[src/rtl/prbs_pkg.sv]
// Shared types and polynomial constants for the PRBS pattern generator.
package prbs_pkg;

   localparam int unsigned LFSR_W = 31;

   typedef enum logic [1:0] {
      MODE_PRBS7  = 2'd0,
      MODE_PRBS15 = 2'd1,
      MODE_PRBS23 = 2'd2,
      MODE_PRBS31 = 2'd3
   } prbs_mode_e;

   typedef enum logic [1:0] {
      ST_IDLE     = 2'd0,
      ST_PREAMBLE = 2'd1,
      ST_PRBS     = 2'd2
   } prbs_state_e;

   localparam int unsigned DEG_PRBS7  = 7;
   localparam int unsigned TAP_PRBS7  = 6;
   localparam int unsigned DEG_PRBS15 = 15;
   localparam int unsigned TAP_PRBS15 = 14;
   localparam int unsigned DEG_PRBS23 = 23;
   localparam int unsigned TAP_PRBS23 = 18;
   localparam int unsigned DEG_PRBS31 = 31;
   localparam int unsigned TAP_PRBS31 = 28;

   function automatic int unsigned prbs_degree(prbs_mode_e m);
      case (m)
         MODE_PRBS7:  return DEG_PRBS7;
         MODE_PRBS15: return DEG_PRBS15;
         MODE_PRBS23: return DEG_PRBS23;
         default:     return DEG_PRBS31;
      endcase
   endfunction

   function automatic int unsigned prbs_tap(prbs_mode_e m);
      case (m)
         MODE_PRBS7:  return TAP_PRBS7;
         MODE_PRBS15: return TAP_PRBS15;
         MODE_PRBS23: return TAP_PRBS23;
         default:     return TAP_PRBS31;
      endcase
   endfunction

   // Low-degree-bits mask of the active polynomial.
   function automatic logic [LFSR_W-1:0] prbs_mask(prbs_mode_e m);
      return LFSR_W'((64'd1 << prbs_degree(m)) - 64'd1);
   endfunction

endpackage

[src/rtl/prbs_pattern_gen_if.sv]
// Valid/ready beat stream carrying generator output to its sink.
interface prbs_pattern_gen_if #(
   parameter int unsigned DATA_W = 8
);
   logic [DATA_W-1:0] out_data;
   logic              out_valid;
   logic              out_ready;

   modport master (output out_data, output out_valid, input out_ready);
   modport slave  (input out_data, input out_valid, output out_ready);
endinterface

[src/rtl/prbs_lfsr_step.sv]
// Combinational STEPS-deep Fibonacci LFSR advance; bits_o holds oldest bit in MSB.
module prbs_lfsr_step
   import prbs_pkg::*;
#(
   parameter int unsigned STEPS = 8
) (
   input  logic [LFSR_W-1:0] state_i,
   input  prbs_mode_e        mode_i,
   output logic [LFSR_W-1:0] state_o,
   output logic [STEPS-1:0]  bits_o
);

   always_comb begin
      logic [LFSR_W-1:0] s;
      logic [LFSR_W-1:0] msk;
      logic [4:0]        hi;
      logic [4:0]        lo;
      logic              fb;
      hi     = 5'(prbs_degree(mode_i) - 1);
      lo     = 5'(prbs_tap(mode_i) - 1);
      msk    = prbs_mask(mode_i);
      s      = state_i;
      fb     = 1'b0;
      bits_o = '0;
      for (int i = 0; i < int'(STEPS); i++) begin
         fb = s[hi] ^ s[lo];
         s  = ((s << 1) | LFSR_W'(fb)) & msk;
         bits_o[STEPS-1-i] = fb;
      end
      state_o = s;
   end

endmodule

[src/rtl/prbs_pattern_gen.sv]
// Seed preamble followed by a selectable PRBS stream on a valid/ready port.
// Optional one-shot bit-error injection when PRBS_ERR_INJ_EN is defined.
module prbs_pattern_gen
   import prbs_pkg::*;
#(
   parameter int unsigned DATA_W = 8,
   parameter int unsigned SEED_W = 32
) (
   input  logic              CLK,
   input  logic              RSTn,
   input  logic              start,
   input  logic              abort,
`ifdef PRBS_ERR_INJ_EN
   input  logic              err_inj,
`endif
   input  logic [1:0]        mode,
   input  logic [7:0]        n_rep,
   input  logic [SEED_W-1:0] seed,
   prbs_pattern_gen_if.master out_if,
   output logic              busy,
   output logic              phase
);

   localparam int unsigned CHUNKS = SEED_W / DATA_W;
   localparam int unsigned CNT_W  = (CHUNKS > 1) ? $clog2(CHUNKS) : 1;

   localparam logic [1:0] IDLE     = ST_IDLE;
   localparam logic [1:0] PREAMBLE = ST_PREAMBLE;
   localparam logic [1:0] PRBS     = ST_PRBS;

   logic [1:0]        state_q, state_d;
   logic [DATA_W-1:0] out_data_q, out_data_d, beat_d;
   logic              out_valid_q, out_valid_d;
   logic              busy_q, busy_d, phase_q, phase_d;
   logic [LFSR_W-1:0] lfsr_q, lfsr_d;
   prbs_mode_e        mode_q, mode_d;
   logic [SEED_W-1:0] seed_q, seed_d;
   logic [7:0]        n_rep_q, n_rep_d, rep_q, rep_d;
   logic [CNT_W-1:0]  chunk_q, chunk_d;

   logic [LFSR_W-1:0] load_raw, load_val, step_in, step_next;
   prbs_mode_e        step_mode;
   logic [DATA_W-1:0] step_bits;
   logic              hs;

   function automatic logic [DATA_W-1:0] chunk_of(logic [SEED_W-1:0] w, logic [CNT_W-1:0] idx);
      return DATA_W'(w >> (DATA_W * idx));
   endfunction

   // A zero seed would lock the LFSR, so it is replaced by 1.
   assign load_raw  = seed[LFSR_W-1:0] & prbs_mask(prbs_mode_e'(mode));
   assign load_val  = (load_raw == '0) ? LFSR_W'(1) : load_raw;
   assign step_in   = start ? load_val : lfsr_q;
   assign step_mode = start ? prbs_mode_e'(mode) : mode_q;
   assign hs        = out_valid_q && out_if.out_ready && !start && !abort;

   prbs_lfsr_step #(.STEPS(DATA_W)) u_step (
      .state_i (step_in),
      .mode_i  (step_mode),
      .state_o (step_next),
      .bits_o  (step_bits)
   );

   always_comb begin
      state_d     = state_q;
      beat_d      = out_data_q;
      out_valid_d = out_valid_q;
      lfsr_d      = lfsr_q;
      mode_d      = mode_q;
      seed_d      = seed_q;
      n_rep_d     = n_rep_q;
      rep_d       = rep_q;
      chunk_d     = chunk_q;
      if (start) begin
         mode_d      = prbs_mode_e'(mode);
         seed_d      = seed;
         n_rep_d     = n_rep;
         rep_d       = '0;
         chunk_d     = '0;
         out_valid_d = 1'b1;
         if (n_rep == 8'd0) begin
            state_d = PRBS;
            lfsr_d  = step_next;
            beat_d  = step_bits;
         end else begin
            state_d = PREAMBLE;
            lfsr_d  = load_val;
            beat_d  = seed[DATA_W-1:0];
         end
      end else if (abort) begin
         state_d     = IDLE;
         out_valid_d = 1'b0;
         beat_d      = '0;
         rep_d       = '0;
         chunk_d     = '0;
      end else if (hs) begin
         case (state_q)
            PREAMBLE: begin
               if (chunk_q == CNT_W'(CHUNKS - 1)) begin
                  chunk_d = '0;
                  if (rep_q == 8'(n_rep_q - 8'd1)) begin
                     state_d = PRBS;
                     lfsr_d  = step_next;
                     beat_d  = step_bits;
                  end else begin
                     rep_d  = rep_q + 8'd1;
                     beat_d = chunk_of(seed_q, '0);
                  end
               end else begin
                  chunk_d = CNT_W'(chunk_q + 1'b1);
                  beat_d  = chunk_of(seed_q, CNT_W'(chunk_q + 1'b1));
               end
            end
            PRBS: begin
               lfsr_d = step_next;
               beat_d = step_bits;
            end
            default: ;
         endcase
      end
      busy_d  = (state_d != IDLE);
      phase_d = (state_d == PRBS);
   end

`ifdef PRBS_ERR_INJ_EN
   logic arm_q, arm_d, flip_q, flip_d, prbs_load;

   // Armed flag persists until the flipped beat is actually accepted.
   assign prbs_load = (state_d == PRBS) && (start || hs);

   always_comb begin
      arm_d      = arm_q | err_inj;
      flip_d     = flip_q;
      out_data_d = beat_d;
      if (hs && flip_q) begin
         arm_d  = err_inj;
         flip_d = 1'b0;
      end
      if (start || abort) flip_d = 1'b0;
      if (prbs_load && arm_d) begin
         out_data_d[0] = ~beat_d[0];
         flip_d        = 1'b1;
      end
   end

   always_ff @(posedge CLK or negedge RSTn) begin
      if (!RSTn) begin
         arm_q  <= 1'b0;
         flip_q <= 1'b0;
      end else begin
         arm_q  <= arm_d;
         flip_q <= flip_d;
      end
   end
`else
   assign out_data_d = beat_d;
`endif

   always_ff @(posedge CLK or negedge RSTn) begin
      if (!RSTn) begin
         state_q     <= IDLE;
         out_data_q  <= '0;
         out_valid_q <= 1'b0;
         busy_q      <= 1'b0;
         phase_q     <= 1'b0;
         lfsr_q      <= LFSR_W'(1);
         mode_q      <= MODE_PRBS7;
         seed_q      <= '0;
         n_rep_q     <= '0;
         rep_q       <= '0;
         chunk_q     <= '0;
      end else begin
         state_q     <= state_d;
         out_data_q  <= out_data_d;
         out_valid_q <= out_valid_d;
         busy_q      <= busy_d;
         phase_q     <= phase_d;
         lfsr_q      <= lfsr_d;
         mode_q      <= mode_d;
         seed_q      <= seed_d;
         n_rep_q     <= n_rep_d;
         rep_q       <= rep_d;
         chunk_q     <= chunk_d;
      end
   end

   assign out_if.out_data  = out_data_q;
   assign out_if.out_valid = out_valid_q;
   assign busy             = busy_q;
   assign phase            = phase_q;

endmodule

[src/flat_wrapper.sv]
// flat-port wrapper written by rule: the top's interface ports become plain ports
module prbs_pattern_gen_flat import prbs_pkg::*;
#(
   parameter int unsigned DATA_W = 8,
   parameter int unsigned SEED_W = 32
)
  (CLK, RSTn, start, abort, mode, n_rep, seed, busy, phase, out_if_out_data, out_if_out_valid, out_if_out_ready);
  prbs_pattern_gen_if #(.DATA_W(DATA_W)) out_if_i ();
  input  logic CLK;
  input  logic RSTn;
  input  logic start;
  input  logic abort;
  input  logic [1:0] mode;
  input  logic [7:0] n_rep;
  input  logic [SEED_W-1:0] seed;
  output logic busy;
  output logic phase;
  output wire logic [$bits(out_if_i.out_data)-1:0] out_if_out_data;
  output wire logic [$bits(out_if_i.out_valid)-1:0] out_if_out_valid;
  input wire logic [$bits(out_if_i.out_ready)-1:0] out_if_out_ready;
  assign out_if_out_data = out_if_i.out_data;
  assign out_if_out_valid = out_if_i.out_valid;
  assign out_if_i.out_ready = out_if_out_ready;
  prbs_pattern_gen #(.DATA_W(DATA_W), .SEED_W(SEED_W)) u_core (.CLK(CLK), .RSTn(RSTn), .start(start), .abort(abort), .mode(mode), .n_rep(n_rep), .seed(seed), .out_if(out_if_i), .busy(busy), .phase(phase));
endmodule
[config.mk]
export PLATFORM = asap7
export DESIGN_NAME = prbs_pattern_gen_flat
export DESIGN_NICKNAME = d
export VERILOG_FILES = /design/src/rtl/prbs_pkg.sv /design/src/rtl/prbs_pattern_gen_if.sv /design/src/rtl/prbs_lfsr_step.sv /design/src/rtl/prbs_pattern_gen.sv /design/src/flat_wrapper.sv
export SDC_FILE = /design/constraint.sdc
export NUM_CORES = 1
export LEC_CHECK = 0
export BUFFER_PORTS_ARGS = -buffer_cell BUFx4_ASAP7_75t_R
export CORE_MARGIN = 1.2
export CORE_UTILIZATION = 40
export CORNER = BC
export CTS_CLUSTER_DIAMETER = 40
export DETAILED_ROUTE_END_ITERATION = 6
export SETUP_SLACK_MARGIN = 50.0
export SYNTH_ARGS = -nofsm -noshare
export SYNTH_HDL_FRONTEND = slang
export SYNTH_SLANG_ARGS = --single-unit
export TNS_END_PERCENT = 10
[constraint.sdc]
# times in ps, capacitances in fF
create_clock -name CLK -period 265 [get_ports CLK]
set_input_delay 39.75 -clock CLK [delete_from_list [all_inputs] [get_ports CLK]]
set_output_delay 39.75 -clock CLK [all_outputs]
set_load 5 [all_outputs]
==> flow_metrics.env <==
export IMPL_area_growth_pct=27.6
export IMPL_grt_pass1_vias=7032
export IMPL_fin_area_um2=116
export IMPL_postSynthCellCount=660
export IMPL_critical_path_top_delay_family="simple AND/OR/NAND/NOR gates"
export IMPL_cp_common_cell="OA211x2"
export IMPL_io_buffers=57
export IMPL_synth_cell_type_count=36
export IMPL_cellLeakagePower_nw=62.6
export IMPL_timing_rr_end="u_core.rep_q[7]"
export IMPL_cp_startpoint="u_core.n_rep_q[3]"
export IMPL_rsz0062_at_grt="yes"
export IMPL_grt_usage_pct=9.96
export IMPL_wl_m4_um=233
export IMPL_m4_usage_pct=1.54
export IMPL_clock_latency_ps=52
export IMPL_grt_max_degree=50
export IMPL_p_per_area_mw_per_mm2=11600
export IMPL_required_ps=304
export IMPL_crit_type="flop to flop"
export IMPL_ir_worst_vdd_v=0.00410
export IMPL_finalCriticalPeriod_ps=290
export IMPL_synth_simple_area_share_pct=22.0
export IMPL_worstPathCellList="AND5x2, XNOR2x2, OA211x2, OA211x2, OR4x1, OR3x1, OR2x2, XOR2x2, AND2x2"
export IMPL_pin_count=58
export IMPL_core_area_um2=223
export IMPL_wl_m3_um=1300
export IMPL_grt_overflow_total=0
export IMPL_start_util_pct=40.9
export IMPL_cts_num_sinks=96
export IMPL_ys_warnings_count=1
export IMPL_dieArea_um2=306
export IMPL_gp_congestion=0.618
export IMPL_routedWlPerCell_um=2.43
export IMPL_totalWireLength_um=2520
export IMPL_finalSetupViolations=47
export IMPL_maxSlewHeadroom_pct=69.3
export IMPL_cts_made_buffers=9
export IMPL_die_y_um=17.5
export IMPL_worstPathMaxFanout=5
export IMPL_ys_ff_latch=96
export IMPL_detailed_place_hpwl_um=1980
export IMPL_num_vias=7710
export IMPL_synthXorXnorAreaFrac_pct=3.87
export IMPL_worstMarginPinSlew_ps=98.1
export IMPL_synthTopCellsByArea="DFFASRHQNx1, AO21x1, NOR2x1"
export IMPL_worstPathArrival_ps=329
export IMPL_synth_area_leader_cell="DFFASRHQNx1"
export IMPL_r2r_cells=9
export IMPL_cp_num_buf_inv=0
export IMPL_place_ws_ps=-24.9
export IMPL_violations="negative setup slack"
export IMPL_syn_area_um2=91.1
export IMPL_drive_above_1_share_pct=37.2
export IMPL_r2r_start="u_core.n_rep_q[3]"
export IMPL_cts_tree="built"
export IMPL_grt_first_pass_wirelength_um=3790
export IMPL_multi_input_area_um2=49.6
export IMPL_synth_compound_area_share_pct=28.0
export IMPL_drt_iter0_markers=145
export IMPL_finClkSkew_ps=4.27
export IMPL_placed_area_um2=113
export IMPL_cts_root_buf="BUFx4"
export IMPL_fin_crit_sh_pct=110
export IMPL_maxCapViolations=0
export IMPL_ys_seq_area_share_pct=39.9
export IMPL_detail_route_antenna_nets=0
export IMPL_n_antenna_cell=0
export IMPL_crit_slowest_cell="DFFASRHQNx1"
export IMPL_seq_area_um2=36.4
export IMPL_layout_nets=967
export IMPL_clock_fmax_mhz=3450
export IMPL_hold_class="input port to asynchronous set/reset pin"
export IMPL_post_route_drc_count=0
export IMPL_slowest_delay_ps=50
export IMPL_r2r_slack_ps=-25
export IMPL_hold_viol=0
export IMPL_die_x_um=17.5
export IMPL_clk_path_buf_depth=2
export IMPL_layout_cells_non_filler=1035
export IMPL_maxSlewViolCount=0
export IMPL_m3_usage_pct=21.5
export IMPL_num_rows=55
export IMPL_fillers=1235
export IMPL_worst_slack_ps=-25.2
export IMPL_status="finished with violations"
export IMPL_synth_area_per_cell_um2=0.138
export IMPL_wl_m2_um=912
export IMPL_synth_adder_area_share_pct=0
export IMPL_use_m2_pct=22.9
export IMPL_path_clk_slew_ps=22
export IMPL_via_per_inst=7.45
export IMPL_dp_cells=1013
export IMPL_firstDrtPassIters=4
export IMPL_end_kind="flop"
export IMPL_synth_top_area_share_pct=39.9
export IMPL_grt_busiest_layer="M2"
export IMPL_htree_num_levels=3
export IMPL_worstSetupStartpointType="flop"
export IMPL_synth_comb_area_leader="compound AO/OA/AOI/OAI gates"
==> worst reg2reg max path, stage by stage, from the launching register on <==
cell         delay, ps
DFFASRHQNx1         50
AND5x2              37
XNOR2x2             27
OA211x2             26
OA211x2             29
OR4x1               30
OR3x1               24
OR2x2               19
XOR2x2              23
AND2x2              14
==> routing by layer <==
metal	up-vias	share of wire (%)
M1	2774	-
M2	4307	36
M3	559	52
M4	70	9.2
M5	0	2.7
M6	0	0
M7	-	0
==> final cells by class <==
type,count,area share [%]
Inverter,61,2.30
Clock buffer,12,1.34
Timing Repair Buffer,191,15.5
Tie cell,96,3.61
Multi-Input combinational cell,465,42.7
Sequential cell,96,31.3
Clock inverter,4,0.514
Tap cell,110,2.76
==> cell usage in the layout (no fill, tap or decap), types with 24 or more instances in the layout <==
cell type    instances
BUFx3              125
TIEHIx1             96
NAND2x1             24
AO21x1              80
AND2x2              40
AND3x1              27
DFFASRHQNx1         96
BUFx4               66
NOR2x1              52
INVx1               61
OA21x2              32
==> cells by family after synthesis <==
kind of cell,Yosys count
compound gates,228
simple gates,215
buf+inv,98
flops,96
xor+xnor,22
other cells,1
==> registers in the layout, indices dropped and copies added, names as in the netlist <==
name and flops:
u_core.rep_q 8, u_core.n_rep_q 8, u_core.lfsr_q 31, u_core.mode_q 2
u_core.state_q 2, u_core.busy 1, u_core.seed_q 32, u_core.phase 1
u_core.out_if.out_data 8, u_core.out_if.out_valid 1, u_core.chunk_q 2
==> cells in the mapped netlist <==
| library cell | n |
|---|---|
| AND5x2 | 1 |
| BUFx6f | 2 |
| NOR2x1 | 53 |
| NAND2x1 | 24 |
| OAI22x1 | 10 |
| OR3x1 | 23 |
| DFFASRHQNx1 | 96 |
| AND2x4 | 1 |
| AO32x1 | 22 |
| AO221x1 | 22 |
| NOR3x1 | 8 |
| OR4x1 | 11 |
| AND5x1 | 2 |
| AO31x2 | 1 |
| BUFx2 | 32 |
| BUFx4f | 1 |
| OR2x2 | 11 |
| AOI211x1 | 8 |
| OR2x6 | 1 |
| AND4x1 | 2 |
| OR5x1 | 3 |
| BUFx3 | 2 |
| AOI22x1 | 3 |
| AO33x2 | 1 |
| AO22x1 | 6 |
| INVx1 | 61 |
| AOI21x1 | 7 |
| OA21x2 | 32 |
| AO21x1 | 81 |
| XOR2x2 | 11 |
| XNOR2x2 | 11 |
| OA211x2 | 17 |
| AND3x1 | 27 |
| TIEHIx1 | 1 |
| OAI21x1 | 18 |
| AND2x2 | 48 |
==> report_power, final <==
group / internal [W] / switching, W / total, W
registers: 0.000465 / 0.0000372 / 0.000502
clock network: 0.000161 / 0.000208 / 0.000369
logic: 0.000242 / 0.000233 / 0.000476
total: 0.000868 / 0.000479 / 0.00135
==> worst max-delay path by stage <==
stage / end / slack [ps] / cells after the start
global placement: u_core.rep_q[7] / -24 / 10
floorplan: u_core.rep_q[7] / -33 / 9
global route: u_core.rep_q[7] / -31 / 9
finish: u_core.rep_q[7] / -25 / 9
detailed placement: u_core.rep_q[7] / -25 / 10
CTS: u_core.rep_q[7] / -25 / 9
==> metrics by stage <==
| step | util, % | hold WS [ps] | setup TNS [ps] | power [W] |
|---|---|---|---|---|
| 4_1_cts | 52.0 | 3.08 | -752 | 0.00134 |
| 3_3_place_gp | 50.8 | 37.9 | -661 | 0.000979 |
| 3_5_place_dp | 50.8 | 38.5 | -712 | 0.000982 |
| 5_1_grt | 52.1 | 1.61 | -1062 | 0.00139 |
| 6_report | 52.1 | 3.23 | -780 | 0.00135 |
| 2_1_floorplan | - | 14.0 | -474 | 0.000826 |
==> repair_timing <==
action | in CTS | in global routing
setup buffers | 1 | 4
setup endpoints to repair | 51 | 51
pin swaps | 14 | 6
hold buffers | 1 | 0
resized for setup | 4 | 1
hold endpoints to repair | 9 | 0
No activity file was read; power rests on OpenSTA's default activity.
